[src/rtl/lv_owt_tx_arb_pkg.sv]
// Shared types for the LV->HV one-wire transaction arbiter: FSM state
// encodings, OWT command codes and the fixed-priority requester pick.
package lv_owt_tx_arb_pkg;

  localparam int ARB_FSM_ST_W = 3;
  localparam int OWT_CMD_W    = 2;

  typedef enum logic [ARB_FSM_ST_W-1:0] {
    ARB_IDLE  = 3'd0,
    ARB_ISSUE = 3'd1,
    ARB_WAIT  = 3'd2,
    ARB_RETRY = 3'd3,
    ARB_ERR   = 3'd4,
    ARB_DONE  = 3'd5
  } arb_st_e;

  typedef enum logic [OWT_CMD_W-1:0] {
    OWT_CMD_WDG  = 2'b00,
    OWT_CMD_WR   = 2'b01,
    OWT_CMD_RD   = 2'b10,
    OWT_CMD_SCAN = 2'b11
  } owt_cmd_e;

  typedef struct packed {
    logic wdg;
    logic wr;
    logic rd;
    logic scan;
  } arb_req_t;

  function automatic logic arb_any(input arb_req_t req);
    return req.wdg | req.wr | req.rd | req.scan;
  endfunction

  // Highest-priority pending requester; only meaningful when arb_any() is true.
  function automatic owt_cmd_e arb_pick(input arb_req_t req);
    owt_cmd_e win;
    if (req.wdg) begin
      win = OWT_CMD_WDG;
    end else if (req.wr) begin
      win = OWT_CMD_WR;
    end else if (req.rd) begin
      win = OWT_CMD_RD;
    end else begin
      win = OWT_CMD_SCAN;
    end
    return win;
  endfunction

endpackage

[src/rtl/lv_owt_tx_arb_if.sv]
// Handshake bundle between the arbiter and the OWT tx/rx engine pair.
interface lv_owt_tx_arb_if #(
  parameter int ADDR_W = 7,
  parameter int DATA_W = 8
);
  import lv_owt_tx_arb_pkg::*;

  logic                 tx_vld;
  logic                 tx_rdy;
  logic [OWT_CMD_W-1:0] tx_cmd;
  logic [ADDR_W-1:0]    tx_addr;
  logic [DATA_W-1:0]    tx_data;
  logic                 rx_vld;
  logic                 rx_ok;
  logic [DATA_W-1:0]    rx_data;

  modport master (
    output tx_vld, tx_cmd, tx_addr, tx_data,
    input  tx_rdy, rx_vld, rx_ok, rx_data
  );

  modport slave (
    input  tx_vld, tx_cmd, tx_addr, tx_data,
    output tx_rdy, rx_vld, rx_ok, rx_data
  );

endinterface

[src/rtl/lv_owt_scan_timer.sv]
// Periodic HV status scan timer: raises scan_pend every SCAN_PRD_CYC cycles
// and flags a miss when a period elapses while the previous scan is still pending.
module lv_owt_scan_timer
  import lv_owt_tx_arb_pkg::*;
#(
  parameter int SCAN_PRD_CYC = 4095,
  parameter int SCAN_CNT_W   = 12
) (
  input  logic i_clk,
  input  logic i_rst_n,
  input  logic en,
  input  logic clr_pend,
  output logic o_scan_pend,
  output logic o_scan_miss
);

  logic [SCAN_CNT_W-1:0] cnt_q, cnt_d;
  logic                  pend_q, pend_d;
  logic                  miss_q, miss_d;

  // A wrap sets pend even when the grant is being cleared the same cycle: a new period has elapsed.
  always_comb begin
    cnt_d  = cnt_q;
    pend_d = pend_q;
    miss_d = 1'b0;
    if (!en) begin
      cnt_d  = '0;
      pend_d = 1'b0;
    end else if (cnt_q == SCAN_CNT_W'(SCAN_PRD_CYC - 1)) begin
      cnt_d  = '0;
      pend_d = 1'b1;
      miss_d = pend_q & ~clr_pend;
    end else begin
      cnt_d = cnt_q + SCAN_CNT_W'(1);
      if (clr_pend) begin
        pend_d = 1'b0;
      end else begin
        pend_d = pend_q;
      end
    end
  end

  // Timer state registers.
  always_ff @(posedge i_clk or negedge i_rst_n) begin
    if (!i_rst_n) begin
      cnt_q  <= '0;
      pend_q <= 1'b0;
      miss_q <= 1'b0;
    end else begin
      cnt_q  <= cnt_d;
      pend_q <= pend_d;
      miss_q <= miss_d;
    end
  end

  assign o_scan_pend = pend_q;
  assign o_scan_miss = miss_q;

endmodule

[src/rtl/lv_owt_tx_arb.sv]
// Arbitrates WDG / SPI write / SPI read / periodic scan requests onto the single
// OWT tx/rx engine pair, with response timeout, CRC-fail retry and com-error reporting.
module lv_owt_tx_arb
  import lv_owt_tx_arb_pkg::*;
#(
  parameter int                    OWT_ADDR_W   = 7,
  parameter int                    OWT_DATA_W   = 8,
  parameter int                    ACK_TMO_CYC  = 1023,
  parameter int                    TMO_CNT_W    = 10,
  parameter int                    RETRY_MAX    = 2,
  parameter int                    SCAN_PRD_CYC = 4095,
  parameter int                    SCAN_CNT_W   = 12,
  parameter logic [OWT_ADDR_W-1:0] SCAN_ADDR    = 7'h10
) (
  input  logic                    i_clk,
  input  logic                    i_rst_n,
  input  logic                    i_owt_com_en,
  input  logic                    i_wdg_scan_en,
  input  logic                    i_fsm_wdg_owt_tx_req,
  output logic                    o_fsm_owt_rx_ack,
  input  logic                    i_spi_wr_req,
  input  logic [OWT_ADDR_W-1:0]   i_spi_wr_addr,
  input  logic [OWT_DATA_W-1:0]   i_spi_wr_data,
  output logic                    o_spi_wr_ack,
  input  logic                    i_spi_rd_req,
  input  logic [OWT_ADDR_W-1:0]   i_spi_rd_addr,
  output logic                    o_spi_rd_ack,
  output logic                    o_rsp_err,
  output logic [OWT_DATA_W-1:0]   o_rsp_data,
  output logic                    o_scan_data_vld,
  output logic                    o_scan_miss,
  lv_owt_tx_arb_if.master         owt,
  output logic                    o_owt_com_err,
  output logic [ARB_FSM_ST_W-1:0] o_arb_cur_st
);

  // Sized so the counter can hold RETRY_MAX even when RETRY_MAX is 0.
  localparam int RTY_W = $clog2(RETRY_MAX + 2);

  arb_st_e               state_q, state_d;
  owt_cmd_e              cmd_q, cmd_d;
  logic [OWT_ADDR_W-1:0] addr_q, addr_d;
  logic [OWT_DATA_W-1:0] data_q, data_d;
  logic [TMO_CNT_W-1:0]  tmo_cnt_q, tmo_cnt_d;
  logic [RTY_W-1:0]      retry_cnt_q, retry_cnt_d;
  logic                  fail_q, fail_d;
  logic                  tx_vld_q, tx_vld_d;
  logic                  fsm_ack_q, fsm_ack_d;
  logic                  wr_ack_q, wr_ack_d;
  logic                  rd_ack_q, rd_ack_d;
  logic                  rsp_err_q, rsp_err_d;
  logic [OWT_DATA_W-1:0] rsp_data_q, rsp_data_d;
  logic                  scan_vld_q, scan_vld_d;
  logic                  com_err_q, com_err_d;

  arb_req_t              req_s;
  owt_cmd_e              win_s;
  logic                  ack_go_s;
  logic                  scan_clr_s;
  logic                  scan_pend_s;

  lv_owt_scan_timer #(
    .SCAN_PRD_CYC (SCAN_PRD_CYC),
    .SCAN_CNT_W   (SCAN_CNT_W)
  ) u_scan_timer (
    .i_clk       (i_clk),
    .i_rst_n     (i_rst_n),
    .en          (i_wdg_scan_en & i_owt_com_en),
    .clr_pend    (scan_clr_s),
    .o_scan_pend (scan_pend_s),
    .o_scan_miss (o_scan_miss)
  );

  assign req_s = {i_fsm_wdg_owt_tx_req, i_spi_wr_req, i_spi_rd_req, scan_pend_s};
  assign win_s = arb_pick(req_s);

  // Next-state and registered-output logic; acks are raised on the cycle that enters ARB_DONE.
  always_comb begin
    state_d     = state_q;
    cmd_d       = cmd_q;
    addr_d      = addr_q;
    data_d      = data_q;
    tmo_cnt_d   = tmo_cnt_q;
    retry_cnt_d = retry_cnt_q;
    fail_d      = fail_q;
    rsp_data_d  = rsp_data_q;
    tx_vld_d    = 1'b0;
    fsm_ack_d   = 1'b0;
    wr_ack_d    = 1'b0;
    rd_ack_d    = 1'b0;
    rsp_err_d   = 1'b0;
    scan_vld_d  = 1'b0;
    com_err_d   = 1'b0;
    ack_go_s    = 1'b0;
    scan_clr_s  = 1'b0;

    if (!i_owt_com_en) begin
      state_d     = ARB_IDLE;
      tmo_cnt_d   = '0;
      retry_cnt_d = '0;
      fail_d      = 1'b0;
    end else begin
      case (state_q)
        ARB_IDLE: begin
          if (arb_any(req_s)) begin
            state_d  = ARB_ISSUE;
            tx_vld_d = 1'b1;
            cmd_d    = win_s;
            case (win_s)
              OWT_CMD_WR: begin
                addr_d = i_spi_wr_addr;
                data_d = i_spi_wr_data;
              end
              OWT_CMD_RD: begin
                addr_d = i_spi_rd_addr;
                data_d = '0;
              end
              OWT_CMD_SCAN: begin
                addr_d = SCAN_ADDR;
                data_d = '0;
              end
              default: begin
                addr_d = '0;
                data_d = '0;
              end
            endcase
          end else begin
            state_d = ARB_IDLE;
          end
        end
        ARB_ISSUE: begin
          if (owt.tx_rdy) begin
            state_d   = ARB_WAIT;
            tmo_cnt_d = '0;
          end else begin
            tx_vld_d = 1'b1;
          end
        end
        ARB_WAIT: begin
          tmo_cnt_d = tmo_cnt_q + TMO_CNT_W'(1);
          // A good response in the timeout cycle still completes the transaction.
          if (owt.rx_vld && owt.rx_ok) begin
            state_d    = ARB_DONE;
            ack_go_s   = 1'b1;
            rsp_err_d  = fail_q;
            scan_vld_d = (cmd_q == OWT_CMD_SCAN);
            if ((cmd_q == OWT_CMD_RD) || (cmd_q == OWT_CMD_SCAN)) begin
              rsp_data_d = owt.rx_data;
            end else begin
              rsp_data_d = rsp_data_q;
            end
          end else if (owt.rx_vld || (tmo_cnt_q == TMO_CNT_W'(ACK_TMO_CYC - 1))) begin
            state_d = ARB_RETRY;
          end else begin
            state_d = ARB_WAIT;
          end
        end
        ARB_RETRY: begin
          if (retry_cnt_q == RTY_W'(RETRY_MAX)) begin
            state_d   = ARB_ERR;
            com_err_d = 1'b1;
            fail_d    = 1'b1;
          end else begin
            state_d     = ARB_ISSUE;
            retry_cnt_d = retry_cnt_q + RTY_W'(1);
            tx_vld_d    = 1'b1;
          end
        end
        ARB_ERR: begin
          state_d   = ARB_DONE;
          ack_go_s  = 1'b1;
          rsp_err_d = fail_q;
        end
        ARB_DONE: begin
          state_d     = ARB_IDLE;
          scan_clr_s  = (cmd_q == OWT_CMD_SCAN);
          retry_cnt_d = '0;
          fail_d      = 1'b0;
        end
        default: begin
          state_d = ARB_IDLE;
        end
      endcase
    end

    if (ack_go_s) begin
      case (cmd_q)
        OWT_CMD_WDG: fsm_ack_d = 1'b1;
        OWT_CMD_WR:  wr_ack_d  = 1'b1;
        OWT_CMD_RD:  rd_ack_d  = 1'b1;
        default:     fsm_ack_d = 1'b0;
      endcase
    end
  end

  // Arbiter state and output registers.
  always_ff @(posedge i_clk or negedge i_rst_n) begin
    if (!i_rst_n) begin
      state_q     <= ARB_IDLE;
      cmd_q       <= OWT_CMD_WDG;
      addr_q      <= '0;
      data_q      <= '0;
      tmo_cnt_q   <= '0;
      retry_cnt_q <= '0;
      fail_q      <= 1'b0;
      tx_vld_q    <= 1'b0;
      fsm_ack_q   <= 1'b0;
      wr_ack_q    <= 1'b0;
      rd_ack_q    <= 1'b0;
      rsp_err_q   <= 1'b0;
      rsp_data_q  <= '0;
      scan_vld_q  <= 1'b0;
      com_err_q   <= 1'b0;
    end else begin
      state_q     <= state_d;
      cmd_q       <= cmd_d;
      addr_q      <= addr_d;
      data_q      <= data_d;
      tmo_cnt_q   <= tmo_cnt_d;
      retry_cnt_q <= retry_cnt_d;
      fail_q      <= fail_d;
      tx_vld_q    <= tx_vld_d;
      fsm_ack_q   <= fsm_ack_d;
      wr_ack_q    <= wr_ack_d;
      rd_ack_q    <= rd_ack_d;
      rsp_err_q   <= rsp_err_d;
      rsp_data_q  <= rsp_data_d;
      scan_vld_q  <= scan_vld_d;
      com_err_q   <= com_err_d;
    end
  end

  assign owt.tx_vld       = tx_vld_q;
  assign owt.tx_cmd       = cmd_q;
  assign owt.tx_addr      = addr_q;
  assign owt.tx_data      = data_q;
  assign o_fsm_owt_rx_ack = fsm_ack_q;
  assign o_spi_wr_ack     = wr_ack_q;
  assign o_spi_rd_ack     = rd_ack_q;
  assign o_rsp_err        = rsp_err_q;
  assign o_rsp_data       = rsp_data_q;
  assign o_scan_data_vld  = scan_vld_q;
  assign o_owt_com_err    = com_err_q;
  assign o_arb_cur_st     = state_q;

endmodule

[src/flat_wrapper.sv]
// flat-port wrapper written by rule: the top's interface ports become plain ports
module lv_owt_tx_arb_flat import lv_owt_tx_arb_pkg::*;
#(
  parameter int                    OWT_ADDR_W   = 7,
  parameter int                    OWT_DATA_W   = 8,
  parameter int                    ACK_TMO_CYC  = 1023,
  parameter int                    TMO_CNT_W    = 10,
  parameter int                    RETRY_MAX    = 2,
  parameter int                    SCAN_PRD_CYC = 4095,
  parameter int                    SCAN_CNT_W   = 12,
  parameter logic [OWT_ADDR_W-1:0] SCAN_ADDR    = 7'h10
)
  (i_clk, i_rst_n, i_owt_com_en, i_wdg_scan_en, i_fsm_wdg_owt_tx_req, o_fsm_owt_rx_ack, i_spi_wr_req, i_spi_wr_addr, i_spi_wr_data, o_spi_wr_ack, i_spi_rd_req, i_spi_rd_addr, o_spi_rd_ack, o_rsp_err, o_rsp_data, o_scan_data_vld, o_scan_miss, o_owt_com_err, o_arb_cur_st, owt_tx_vld, owt_tx_cmd, owt_tx_addr, owt_tx_data, owt_tx_rdy, owt_rx_vld, owt_rx_ok, owt_rx_data);
  lv_owt_tx_arb_if #(.ADDR_W((7)), .DATA_W((8))) owt_i ();
  input  logic i_clk;
  input  logic i_rst_n;
  input  logic i_owt_com_en;
  input  logic i_wdg_scan_en;
  input  logic i_fsm_wdg_owt_tx_req;
  output logic o_fsm_owt_rx_ack;
  input  logic i_spi_wr_req;
  input  logic [OWT_ADDR_W-1:0] i_spi_wr_addr;
  input  logic [OWT_DATA_W-1:0] i_spi_wr_data;
  output logic o_spi_wr_ack;
  input  logic i_spi_rd_req;
  input  logic [OWT_ADDR_W-1:0] i_spi_rd_addr;
  output logic o_spi_rd_ack;
  output logic o_rsp_err;
  output logic [OWT_DATA_W-1:0] o_rsp_data;
  output logic o_scan_data_vld;
  output logic o_scan_miss;
  output logic o_owt_com_err;
  output logic [ARB_FSM_ST_W-1:0] o_arb_cur_st;
  output wire logic [$bits(owt_i.tx_vld)-1:0] owt_tx_vld;
  output wire logic [$bits(owt_i.tx_cmd)-1:0] owt_tx_cmd;
  output wire logic [$bits(owt_i.tx_addr)-1:0] owt_tx_addr;
  output wire logic [$bits(owt_i.tx_data)-1:0] owt_tx_data;
  input wire logic [$bits(owt_i.tx_rdy)-1:0] owt_tx_rdy;
  input wire logic [$bits(owt_i.rx_vld)-1:0] owt_rx_vld;
  input wire logic [$bits(owt_i.rx_ok)-1:0] owt_rx_ok;
  input wire logic [$bits(owt_i.rx_data)-1:0] owt_rx_data;
  assign owt_tx_vld = owt_i.tx_vld;
  assign owt_tx_cmd = owt_i.tx_cmd;
  assign owt_tx_addr = owt_i.tx_addr;
  assign owt_tx_data = owt_i.tx_data;
  assign owt_i.tx_rdy = owt_tx_rdy;
  assign owt_i.rx_vld = owt_rx_vld;
  assign owt_i.rx_ok = owt_rx_ok;
  assign owt_i.rx_data = owt_rx_data;
  lv_owt_tx_arb #(.OWT_ADDR_W(OWT_ADDR_W), .OWT_DATA_W(OWT_DATA_W), .ACK_TMO_CYC(ACK_TMO_CYC), .TMO_CNT_W(TMO_CNT_W), .RETRY_MAX(RETRY_MAX), .SCAN_PRD_CYC(SCAN_PRD_CYC), .SCAN_CNT_W(SCAN_CNT_W), .SCAN_ADDR(SCAN_ADDR)) u_core (.i_clk(i_clk), .i_rst_n(i_rst_n), .i_owt_com_en(i_owt_com_en), .i_wdg_scan_en(i_wdg_scan_en), .i_fsm_wdg_owt_tx_req(i_fsm_wdg_owt_tx_req), .o_fsm_owt_rx_ack(o_fsm_owt_rx_ack), .i_spi_wr_req(i_spi_wr_req), .i_spi_wr_addr(i_spi_wr_addr), .i_spi_wr_data(i_spi_wr_data), .o_spi_wr_ack(o_spi_wr_ack), .i_spi_rd_req(i_spi_rd_req), .i_spi_rd_addr(i_spi_rd_addr), .o_spi_rd_ack(o_spi_rd_ack), .o_rsp_err(o_rsp_err), .o_rsp_data(o_rsp_data), .o_scan_data_vld(o_scan_data_vld), .o_scan_miss(o_scan_miss), .owt(owt_i), .o_owt_com_err(o_owt_com_err), .o_arb_cur_st(o_arb_cur_st));
endmodule
[config.mk]
export PLATFORM = ihp-sg13g2
export DESIGN_NAME = lv_owt_tx_arb_flat
export DESIGN_NICKNAME = d
export VERILOG_FILES = /design/src/rtl/lv_owt_tx_arb_pkg.sv /design/src/rtl/lv_owt_tx_arb_if.sv /design/src/rtl/lv_owt_scan_timer.sv /design/src/rtl/lv_owt_tx_arb.sv /design/src/flat_wrapper.sv
export SDC_FILE = /design/constraint.sdc
export NUM_CORES = 1
export LEC_CHECK = 0
export ABC_AREA = 1
export BUFFER_PORTS_ARGS = -buffer_cell sg13g2_buf_2
export CAP_MARGIN = 5
export CORE_ASPECT_RATIO = 0.7
export CORE_MARGIN = 20
export CORE_UTILIZATION = 40
export CTS_CLUSTER_SIZE = 7
export DETAILED_ROUTE_END_ITERATION = 12
export GPL_ROUTABILITY_DRIVEN = 0
export PLACE_DENSITY_LB_ADDON = 0.3
export SLEW_MARGIN = 20
export SYNTH_ARGS = -nofsm -noshare
export SYNTH_HDL_FRONTEND = slang
export SYNTH_HIERARCHICAL = 1
export SYNTH_SLANG_ARGS = --single-unit
[constraint.sdc]
create_clock -name i_clk -period 1.2 [get_ports i_clk]
set_input_delay 0.18 -clock i_clk [delete_from_list [all_inputs] [get_ports i_clk]]
set_output_delay 0.18 -clock i_clk [all_outputs]
set_load 0.05 [all_outputs]
---- Word level (Yosys, flattened, before mapping) ----
Cells that the tools add are included.
cells by class
  $add $sub $neg .......................... 3
  bitwise operators ....................... 6
  eq/ne operators ......................... 20
  mux-type cells .......................... 53
  reduce and logical (&&, ||, !) cells .... 10
operator list
  operator                                        count
  two-way mux 1 bit                               32
  two-way mux 12 bit                              2
  case mux 7 bit (3 select lines)                 1
  two-way mux 10 bit                              2
  case mux 10 bit (2 select lines)                1
  case mux 3 bit (5 select lines)                 1
  adder 12 x 1 -> 12 bit (second input constant)  1
  == test 12 bit (second input constant)          1
  two-way mux 3 bit                               4
  adder 10 x 1 -> 10 bit (second input constant)  1
  == test 10 bit (second input constant)          1
  == test 2 bit (second input constant)           5
  != test 3 x 1 -> 1 bit (second input constant)  3
  two-way mux 2 bit                               4
  two-way mux 8 bit                               1
  == test 3 x 2 -> 1 bit (second input constant)  2
  == test 3 bit (second input constant)           2
  != test 3 bit (second input constant)           2
  case mux 1 bit (2 select lines)                 3
  AND reduction 2 bit                             3
  == test 2 x 1 -> 1 bit (second input constant)  2
  case mux 2 bit (2 select lines)                 1
  AND reduction 4 bit                             1
  == test 3 x 1 -> 1 bit (second input constant)  1
  11 further kinds                                15
word-level totals
  register bits ........................... 62
  word-level logic and storage cells ...... 110
  output and inout bits ................... 36

---- Longest topological paths before layout ----
Gate-level depths: netlist of the first run.
  word-level depth ........................ 7
  mapped depth ............................ 7
  gate-level depth less buffers ........... 7

---- Hierarchy ----
The synthesis of the first run kept the hierarchy.
by module, submodules not included
  module             times used  cells an instance  area each (µm²)  sequential area each (µm²)
  lv_owt_tx_arb      1           241                4082.1           2351.5
  lv_owt_scan_timer  1           77                 1228.3           685.8

---- Worst setup path after synthesis of the first run ----
OpenSTA, ideal clock, no wires.
  path kind ............................... flip-flop to flip-flop
  start point ............................. reg u_core.state_q[1] (netlist: u_core/o_arb_cur_st[1])
  end point ............................... reg u_core.rsp_data_q[0] (netlist: u_core/o_rsp_data[0])
  arrival ................................. 959 ps
  clock period less this slack ............ 1083 ps
  required time ........................... 1077 ps
  buffers on the path ..................... 0
  path slack .............................. 117 ps
  cell stages (with the launch flop) ...... 6
  cells stage by stage .................... dfrbpq_1 > inv_4 > nor3_2 > nand2b_2 > nor2_2 > mux2_1
on the way
  word-level cells in the longest chain between the ends .. 2
RTL lines
  element                               line                  RTL
  from (decl)                           lv_owt_tx_arb.sv:40   arb_st_e state_q, state_d;
  from (signal assigned)                lv_owt_tx_arb.sv:215  state_q <= state_d;
  == test 3 x 2 -> 1 bit                lv_owt_tx_arb.sv:103  case (state_q)
  AND reduction 4 bit (no source line)  -
  to (signal assigned)                  lv_owt_tx_arb.sv:227  rsp_data_q <= rsp_data_d;
  to (decl)                             lv_owt_tx_arb.sv:52   logic [OWT_DATA_W-1:0] rsp_data_q, rsp_data_d;
No other way between the ends.
A chain may end at the register's enable or synchronous reset.

---- Worst setup path after layout of the first run ----
  start point ............................. reg u_core.state_q[0] (netlist: u_core/o_arb_cur_st[0])
  end point ............................... reg u_core.addr_q[6] (netlist: u_core/owt.tx_addr[6])
on the way
  word-level cells in the longest chain between the ends .. 2
RTL lines
  element                               line                  RTL
  logical NOT 3 bit                     lv_owt_tx_arb.sv:103
  AND reduction 3 bit (no source line)  -
  to (signal assigned)                  lv_owt_tx_arb.sv:217  addr_q <= addr_d;
  to (decl)                             lv_owt_tx_arb.sv:42   logic [OWT_ADDR_W-1:0] addr_q, addr_d;
No other way between the ends.

==> impl_metrics.ini, run 1 <==
[global_routing]
use_metal3 = 0.104
busiest_layer = Metal2
grt_pass1_vias = 2546
grt_use_metal4 = 0.000387
antenna_found_initial = 0
overflow = 0
use_metal2 = 0.129
grt_max_degree = 17
grt_pass1_wl_microns = 15400
track_usage = 0.0575

[cts]
numClockSinks = 62
cts-root-buf = buf_4
cts_setup_buffers = 0
hold_buffers = 0
numCtsBuffers = 17
ctsResizeCount = 0
ctsLongestPathBuffers = 2
cts_tree = done
clk_latency_ns = 0.33
clk_pin_slew_ns = 0.03
cts_htree_levels = 4

[setup_path]
cpMostUsedCell = buf_1
arrival_ns = 1.26
crit_path_end = u_core/owt.tx_addr[6]
critPathCaptureType = flop
r2r_cells = 5
cp_cell_sequence = nor2_1, nand3_1, buf_1, buf_1, o21ai_1
crit_slowest_cell = dfrbpq_1
reg2reg_from = u_core/o_arb_cur_st[0]
timing.critical_path.from = u_core/o_arb_cur_st[0]
cp_max_fo = 8
regToRegEndpoint = u_core/owt.tx_addr[6]
slowest_delay_ns = 0.24
reg2reg_slack_ns = 0.13
cp-start-kind = flop
cp_data_required_time_ns = 1.40
critical_path_class = reg2reg

[final_layout]
fin_cells = 426
area_delta_synth_final_pct = 21.8
drive_gt1_frac = 0.282
antennaDiodeCount = 0
fin_nets = 466

[logic_synthesis]
yosysTopAreaCellShare = 0.572
synth_nets = 358
synth_seq_area_share = 0.572
ys_ff_latch = 62
netlist_instances = 318
ys_top_cells_by_count = nand2_1 (79), dfrbpq_1 (62), inv_1 (28), o21ai_1 (28), nor2_1 (20)
synth_ff_type = dfrbpq_1
yosysUniqueCellTypes = 30
yosysTopAreaCell = dfrbpq_1
synth_area_leaders = dfrbpq_1 (57%), nand2_1 (11%), o21ai_1 (4.8%)
post-synth-top-count-cell = nand2_1
synth.avg_cell_area_sq_um = 16.7
yosys_warnings = 5
netlist_area_sq_mm = 0.00531

[power_and_ir_drop]
switching_share = 0.265
p_int_mw = 4.74
power_density_mw_per_mm2 = 996
p_seq_frac = 0.539
clkPwrFrac = 0.243
leakagePower_nw = 414
power_frac_comb = 0.218
switching_power_mw = 1.71
ir_worst_vdd_v = 0.0120
finalPower_mw = 6.45

[timing]
timing_worst_slew_pin_value_ns = 0.268
finalSetupViolations = 0
finalHoldViolCount = 0
drv_fanout = 1
post-route-min-period_ns = 1.07
max_freq_mhz = 936
worst_slack_ns = 0.132
grt_setup_unrepaired = false
fin_crit_sh = 0.890
slew_headroom = 0.893
finalMaxSlewViolations = 0
skew_ns = 0.00559
setup_tns_ns = 0

[placed_design]
port_buffers = 75
placed_cells = 407
dp_worst_setup_slack_ns = 0.0469
dp_hpwl_microns = 7800

[detailed_routing]
post_drt_wl_per_cell_microns = 23.0
drt-total-wl_microns = 9800
drc = 0
viasPerCell = 5.69
vias = 2423
firstDrtPassIters = 4
ant_nets = 0
drt_iter0_drc = 111

[run]
cap_violations = 0

[die]
die_area_sq_mm = 0.0242
well_tap_count = 0
start_util = 0.426
core_sq_mm = 0.0125
rows = 24
io_pins = 76
die_h_microns = 136
die_x_microns = 178

[outcome]
violations = max-fanout violations
status = complete, but fails checks

[hold_path]
worstHoldPathType = in2reg
cells in the final DEF (no fill, tap or decap), drive strengths merged:
cell type	netlist	layout
nor2	25	25
nand2	84	84
nand3	18	18
a21oi	9	9
nand4	4	4
nor3	10	10
mux2	8	8
nand2b	9	9
or2	1	1
and2	1	1
and3	2	2
nand3b	3	3
a21o	2	2
o21ai	28	28
xnor2	2	2
dfrbpq	62	62
inv	32	34
nor2b	5	5
buf	6	112
a22oi	7	7
cell families (layout without fill, tap and decap cells):
group,Yosys count,count (layout),share of synthesized area
AOI/OAI and AO/OA,46,46,0.0833
muxes,8,8,0.0273
DFF,62,62,0.572
xor gates and xnor gates,2,2,0.00547
buffers and inverters,38,146,0.0557
and+or+nand+nor,162,162,0.256
power by group through the flow:
stage          clock network (mW)  logic, mW  registers [mW]
2_1_floorplan                   0      0.463            4.03
3_3_place_gp                    0       1.40            3.50
3_5_place_dp                    0       1.42            3.50
4_1_cts                      1.60       1.43            3.48
5_1_grt                      1.69       1.51            3.51
6_report                     1.56       1.41            3.48
critical path: cells and delay by family, from the launching register on:
kind / cells / cell delay [ns]
simple gates: 2 / 0.26
compound gates: 1 / 0.13
buf+inv: 2 / 0.30
flops: 1 / 0.24
through the flow:
stage | area [sq um] | util | hold slack [ns]
floorplan | 5310 | - | 0.257
global placement | 6070 | 0.487 | 0.276
detailed placement | 6070 | 0.487 | 0.280
CTS | 6470 | 0.520 | 0.00800
global route | 6470 | 0.520 | 0.0000409
finish | 6470 | 0.520 | 0.0247
per-layer routing:
| layer | share of wire | wire length [microns] | vias to the layer above |
|---|---|---|---|
| Metal2 | 0.47 | 4560 | 1092 |
| Metal4 | 0.014 | 134 | 0 |
| Metal5 | 0 | 0 | - |
| Metal3 | 0.52 | 5100 | 22 |
| Metal1 | - | - | 1309 |
state kept, by name, summed over array words and instances (netlist names), 2 cells and up:
signal and flops:
u_core/owt.tx_addr 7, u_core/retry_cnt_q 2, u_core/o_rsp_data 8, u_core/tmo_cnt_q 10, u_core/u_scan_timer/cnt_q 12, u_core/o_arb_cur_st 3
u_core/owt.tx_data 8, u_core/owt.tx_cmd 2
how the worst min path moves through the flow:
stage          cells past startpoint  slack [ns]             startpoint                     to
4_1_cts                            3       0.008       i_spi_wr_data[2]  u_core/owt.tx_data[2]
2_1_floorplan                      1        0.26          u_core/fail_q       u_core/o_rsp_err
6_report                           3        0.02       i_spi_wr_data[3]  u_core/owt.tx_data[3]
3_3_place_gp                       2        0.28  u_core/owt.tx_addr[0]  u_core/owt.tx_addr[0]
3_5_place_dp                       2        0.28  u_core/retry_cnt_q[1]  u_core/retry_cnt_q[1]
5_1_grt                            2     0.00004         owt_rx_data[7]   u_core/o_rsp_data[7]
layout make-up:
class / instances / area (sq um)
clock buffer: 17 / 392
sequential: 62 / 3040
timing repair buffer: 95 / 867
inverter: 32 / 185
fill: 694 / 5980
multi-input combinational: 218 / 1980
clock inverter: 2 / 10.9
No activity file was read; power rests on OpenSTA's default activity.
==> inputs of run 2 (changes only) <==
--- a/config.mk
+++ b/config.mk
@@ -14,6 +14,7 @@
 export CTS_CLUSTER_SIZE = 7
 export DETAILED_ROUTE_END_ITERATION = 12
 export GPL_ROUTABILITY_DRIVEN = 0
+export MAX_ROUTING_LAYER = Metal4
 export PLACE_DENSITY_LB_ADDON = 0.3
 export SLEW_MARGIN = 20
 export SYNTH_ARGS = -nofsm -noshare
==> run 2 against run 1 <==
Effect of this change:
- the run still ends with max-fanout violations unresolved
- clock skew about the same
- first-iteration DRC count is 19% lower
- non-clock buffer count unchanged
- clock power about the same
- highest routed layer unchanged
==> impl_metrics.ini, run 2 (same netlist as run 1, synthesis figures left out) <==
[outcome]
status = complete, but fails checks
violations = max-fanout violations

[timing]
finalMaxSlewViolations = 0
skew_ns = 0.00537
slew_headroom = 0.891
fin_crit_sh = 0.888
setup_tns_ns = 0
grt_setup_unrepaired = false
finalHoldViolCount = 0
max_freq_mhz = 939
timing_worst_slew_pin_value_ns = 0.273
worst_slack_ns = 0.135
drv_fanout = 1
finalSetupViolations = 0
post-route-min-period_ns = 1.07

[die]
core_sq_mm = 0.0125
start_util = 0.426
io_pins = 76
rows = 24
die_area_sq_mm = 0.0242
die_x_microns = 178
well_tap_count = 0
die_h_microns = 136

[global_routing]
overflow = 0
grt_max_degree = 17
grt_pass1_vias = 2569
antenna_found_initial = 0
track_usage = 0.0802
grt_pass1_wl_microns = 15400

[final_layout]
top_regs = u_core/u_scan_timer/cnt_q (12), u_core/tmo_cnt_q (10)
antennaDiodeCount = 0
largest_register_ffs = 12
final_cell_mix = buf_2 (80), nand2_1 (79), dfrbpq_1 (62)
drive_gt1_frac = 0.282
fin_nets = 466
final_common_cell = buf_2
top_register = u_core/u_scan_timer/cnt_q
area_delta_synth_final_pct = 21.8
fin_cells = 426

[setup_path]
cp_data_required_time_ns = 1.39
critical_path_class = reg2reg
cp_max_fo = 8
critPathCaptureType = flop
arrival_ns = 1.26
cp-start-kind = flop

[power_and_ir_drop]
power_density_mw_per_mm2 = 996
switching_power_mw = 1.71
p_int_mw = 4.74
leakagePower_nw = 414
switching_share = 0.265
p_seq_frac = 0.539
power_frac_comb = 0.218
ir_worst_vdd_v = 0.0120
clkPwrFrac = 0.243

[cts]
cts_tree = done
numClockSinks = 62
clk_pin_slew_ns = 0.03
cts_htree_levels = 4
ctsLongestPathBuffers = 2
cts-root-buf = buf_4
cts_setup_buffers = 0
hold_buffers = 0
ctsResizeCount = 0
numCtsBuffers = 17
clk_latency_ns = 0.33

[detailed_routing]
drc = 0
ant_nets = 0
vias = 2402
drt_iter0_drc = 90
post_drt_wl_per_cell_microns = 23.1
firstDrtPassIters = 4
wl_metal3_microns = 5090
viasPerCell = 5.64
wl_metal4_microns = 158
drt-total-wl_microns = 9830
wl_metal2_microns = 4590

[placed_design]
dp_worst_setup_slack_ns = 0.0469
port_buffers = 75
placed_cells = 407
dp_hpwl_microns = 7800

[run]
cap_violations = 0

[hold_path]
worstHoldPathType = in2reg
-- run 2: cell counts in the layout (fill, tap and decap cells not counted) --
Identical to the previous run, type by type.
-- run 2: final cells by class --
type	instances	area, sq um
fill	694	5980
sequential	62	3040
multi-input combinational	218	1980
timing repair buffer	95	867
clock buffer	17	392
inverter	32	185
clock inverter	2	10.9
-- run 2: routing by layer --
metal / track usage / vias to the layer above / share of wire
Metal5: - / - / 0
Metal4: 0.000387 / 0 / 0.016
Metal3: 0.103 / 22 / 0.52
Metal2: 0.129 / 1072 / 0.47
Metal1: - / 1308 / -
-- run 2: power by group through the flow --
stage	clock network (mW)	logic, mW	registers, mW
2_1_floorplan	0	0.463	4.03
3_3_place_gp	0	1.40	3.50
3_5_place_dp	0	1.42	3.50
4_1_cts	1.60	1.43	3.48
5_1_grt	1.69	1.51	3.51
6_report	1.56	1.41	3.48
-- run 2: per-stage QoR --
step | instance area [sq um] | utilization | hold slack (ns) | power [mW]
floorplan | 5310 | - | 0.257 | 4.49
global placement | 6070 | 0.487 | 0.276 | 4.90
detailed placement | 6070 | 0.487 | 0.280 | 4.92
CTS | 6470 | 0.520 | 0.00800 | 6.50
global route | 6470 | 0.520 | 0.000971 | 6.71
finish | 6470 | 0.520 | 0.0254 | 6.45
-- run 2: worst max-delay path, stage by stage, from the launching register on --
cell and delay (ns):
dfrbpq_1 0.24, nor2_1 0.16, nand3_1 0.10, buf_1 0.14
buf_1 0.16, o21ai_1 0.13
-- run 2: worst paths after layout --
path | end | cells after the start | startpoint | slack [ns]
worst max-delay path | u_core/owt.tx_addr[6] | 5 | u_core/o_arb_cur_st[0] | 0.13
worst min-delay path | u_core/owt.tx_data[3] | 3 | i_spi_wr_data[3] | 0.03
worst max register to register | u_core/owt.tx_addr[6] | 5 | u_core/o_arb_cur_st[0] | 0.13
worst min register to register | u_core/o_rsp_err | 1 | u_core/fail_q | 0.29
max in group asynchronous | u_core/owt.tx_data[1] | 2 | i_rst_n | 0.79
min in group asynchronous | u_core/tmo_cnt_q[6] | 1 | i_rst_n | 0.11
==> inputs of run 3 (changes only) <==
--- a/config.mk
+++ b/config.mk
@@ -5,7 +5,6 @@
 export SDC_FILE = /design/constraint.sdc
 export NUM_CORES = 1
 export LEC_CHECK = 0
-export ABC_AREA = 1
 export BUFFER_PORTS_ARGS = -buffer_cell sg13g2_buf_2
 export CAP_MARGIN = 5
 export CORE_ASPECT_RATIO = 0.7
==> run 3 against run 2 <==
Effect of this change:
- the run still ends with max-fanout violations unresolved
- setup slack worse by 0.046 ns
- non-clock buffer count rose by 21
- core utilization increased by 2.3 points
- sequential cell count unchanged
- clock skew shrank 0.0021 ns
- maximum frequency is 4.1% lower
- highest routed layer unchanged
==> impl_metrics.ini, run 3 <==
[outcome]
status = complete, but fails checks
violations = max-fanout violations

[setup_path]
regToRegEndpoint = u_core/tmo_cnt_q[8]
cp_cell_sequence = nand3b_1, a21o_1, a21o_1, buf_2, or3_1, a21oi_1
critPathCaptureType = flop
reg2reg_slack_ns = 0.09
cpMostUsedCell = a21o_1
cp.depth = 6
cp_max_fo = 8
r2r_cells = 6
arrival_ns = 1.28
reg2reg_from = u_core/o_arb_cur_st[1]
crit_slowest_cell = dfrbpq_2
cp_data_required_time_ns = 1.36
slowest_delay_ns = 0.21
critical_path_class = reg2reg
cp-start-kind = flop
critical-path-top-delay-family = compound AO/OA/AOI/OAI gates
crit_buf_inv = 1

[final_layout]
fin_util = 0.542
fin_cells = 433
top_register = u_core/u_scan_timer/cnt_q
fill_cells = 715
largest_register_ffs = 12
drive_gt1_frac = 0.254
antennaDiodeCount = 0
area_delta_synth_final_pct = 30.6
final_common_cell = buf_2
final_cell_mix = buf_2 (83), dfrbpq_1 (59), buf_1 (42)
ff_latch_area_sq_mm = 0.00304
top_regs = u_core/u_scan_timer/cnt_q (12), u_core/tmo_cnt_q (10)
fin_nets = 462
multi_input_area_sq_mm = 0.00215

[cts]
ctsLongestPathBuffers = 2
numCtsBuffers = 17
hold_buffers = 0
clk_latency_ns = 0.29
cts_htree_levels = 4
cts_setup_buffers = 0
clk_pin_slew_ns = 0.03
numClockSinks = 62
cts-root-buf = buf_8
cts_tree = done
ctsResizeCount = 0

[placed_design]
placed_cells = 403
port_buffers = 75
dp_hpwl_microns = 8830

[timing]
setup_tns_ns = 0
slew_headroom = 0.905
grt_setup_unrepaired = false
post-route-min-period_ns = 1.11
fin_crit_sh = 0.926
max_freq_mhz = 900
finalSetupViolations = 0
skew_ns = 0.00326
drv_fanout = 1
finalMaxSlewViolations = 0
timing.hold.ws_ns = 0.0591
timing_worst_slew_pin_value_ns = 0.239
finalHoldViolCount = 0

[power_and_ir_drop]
power_density_mw_per_mm2 = 938
power_frac_comb = 0.111
p_int_mw = 5.37
switching_share = 0.201
clkPwrFrac = 0.428
ir_worst_vdd_v = 0.0161
p_seq_frac = 0.461
leakagePower_nw = 429
switching_power_mw = 1.35

[die]
well_tap_count = 0
core_sq_mm = 0.0132
rows = 25
die_area_sq_mm = 0.0248
io_pins = 76
die_h_microns = 138
die_x_microns = 180
start_util = 0.415

[logic_synthesis]
yosysUniqueCellTypes = 31
yosys_warnings = 5
netlist_instances = 305
synth_ff_type = dfrbpq_1
synth_area_leaders = dfrbpq_1 (55%), o21ai_1 (5.0%), nand2_1 (4.8%)
post-synth-top-count-cell = dfrbpq_1
yosysTopAreaCellShare = 0.554
yosysTopAreaCell = dfrbpq_1
synth_nets = 345
synth.avg_cell_area_sq_um = 18.0
ys_ff_latch = 62
ys_top_cells_by_count = dfrbpq_1 (62), nand2_1 (36), o21ai_1 (30)
netlist_area_sq_mm = 0.00548
synth_seq_area_share = 0.554

[detailed_routing]
post_drt_wl_per_cell_microns = 26.3
viasPerCell = 6.06
drc = 0
vias = 2623
drt-total-wl_microns = 11400
ant_nets = 0
firstDrtPassIters = 4
drt_iter0_drc = 216

[run]
cap_violations = 0

[global_routing]
grt_pass1_wl_microns = 17300
overflow = 0
antenna_found_initial = 0
track_usage = 0.0851
grt_pass1_vias = 2699
grt_max_degree = 17

[hold_path]
worstHoldPathCells = 3
min_from = i_spi_wr_data[4]
holdPathEnd = u_core/owt.tx_data[4]
worstHoldPathType = in2reg
==> run 3: cell types whose count changed after synthesis, sizes merged, moves of 4 or more <==
| cell | change |
|---|---|
| a21o | +5 |
| a21oi | +7 |
| a221oi | +6 |
| and2 | +4 |
| and4 | +5 |
| buf | +12 |
| inv | -16 |
| nand2 | -47 |
| nand3 | -10 |
| nor2 | -12 |
| nor4 | +8 |
| or3 | +7 |
==> run 3: logic make-up after synthesis <==
family | synth area share
AOI/OAI and AO/OA | 0.128
muxes | 0.0331
buffers and inverters | 0.0536
xor gates and xnor gates | 0.0185
and+or+nand+nor | 0.213
DFF | 0.554
==> run 3: routing by layer <==
metal   GRT usage  vias up  routed length, microns  share of wire
Metal1          -     1375                       -              -
Metal2      0.142     1187                    5540           0.49
Metal3      0.108       61                    5620           0.49
Metal4          0        0                     235          0.021
Metal5          -        -                       0              0
==> run 3: cell type report <==
class / instances / share of cell area
clock buffers: 28 / 0.116
repair buffers: 116 / 0.143
flip-flops and latches: 62 / 0.425
inverters: 16 / 0.0139
clock inverters: 2 / 0.00152
multi-input cells: 209 / 0.300
==> run 3: worst max path at each step <==
stage / endpoint / slack [ns] / from
after CTS: u_core/tmo_cnt_q[8] / 0.10 / u_core/o_arb_cur_st[1]
after detailed placement: u_core/tmo_cnt_q[8] / 0.1 / owt_tx_rdy
after global placement: u_core/owt.tx_cmd[0] / 0.11 / i_owt_com_en
after floorplan: u_core/o_rsp_data[0] / 0.02 / u_core/owt.tx_cmd[1]
final: u_core/tmo_cnt_q[8] / 0.09 / u_core/o_arb_cur_st[1]
after global routing: u_core/o_fsm_owt_rx_ack / 0.008 / u_core/o_arb_cur_st[1]
==> run 3: power by group through the flow <==
stage                     logic, mW  registers, mW  clock network, mW
after floorplan               0.230           3.36                  0
after global placement        0.736           3.12                  0
after detailed placement      0.749           3.12                  0
after CTS                     0.752           3.10               2.92
after global routing          0.795           3.11               3.00
final                         0.747           3.10               2.88
==> run 3: metrics by stage <==
step / total power, mW / instance area (sq um) / worst slack [ns]
2_1_floorplan: 3.59 / 5490 / 0.0153
3_3_place_gp: 3.85 / 6320 / 0.105
3_5_place_dp: 3.87 / 6320 / 0.0965
4_1_cts: 6.77 / 7160 / 0.103
5_1_grt: 6.91 / 7160 / 0.00776
6_report: 6.72 / 7160 / 0.0888
==> run 3: tightest hold or removal path, cell delays in order <==
cell and delay (ns):
buf_2 0.06, nand2_1 0.03, o21ai_1 0.05
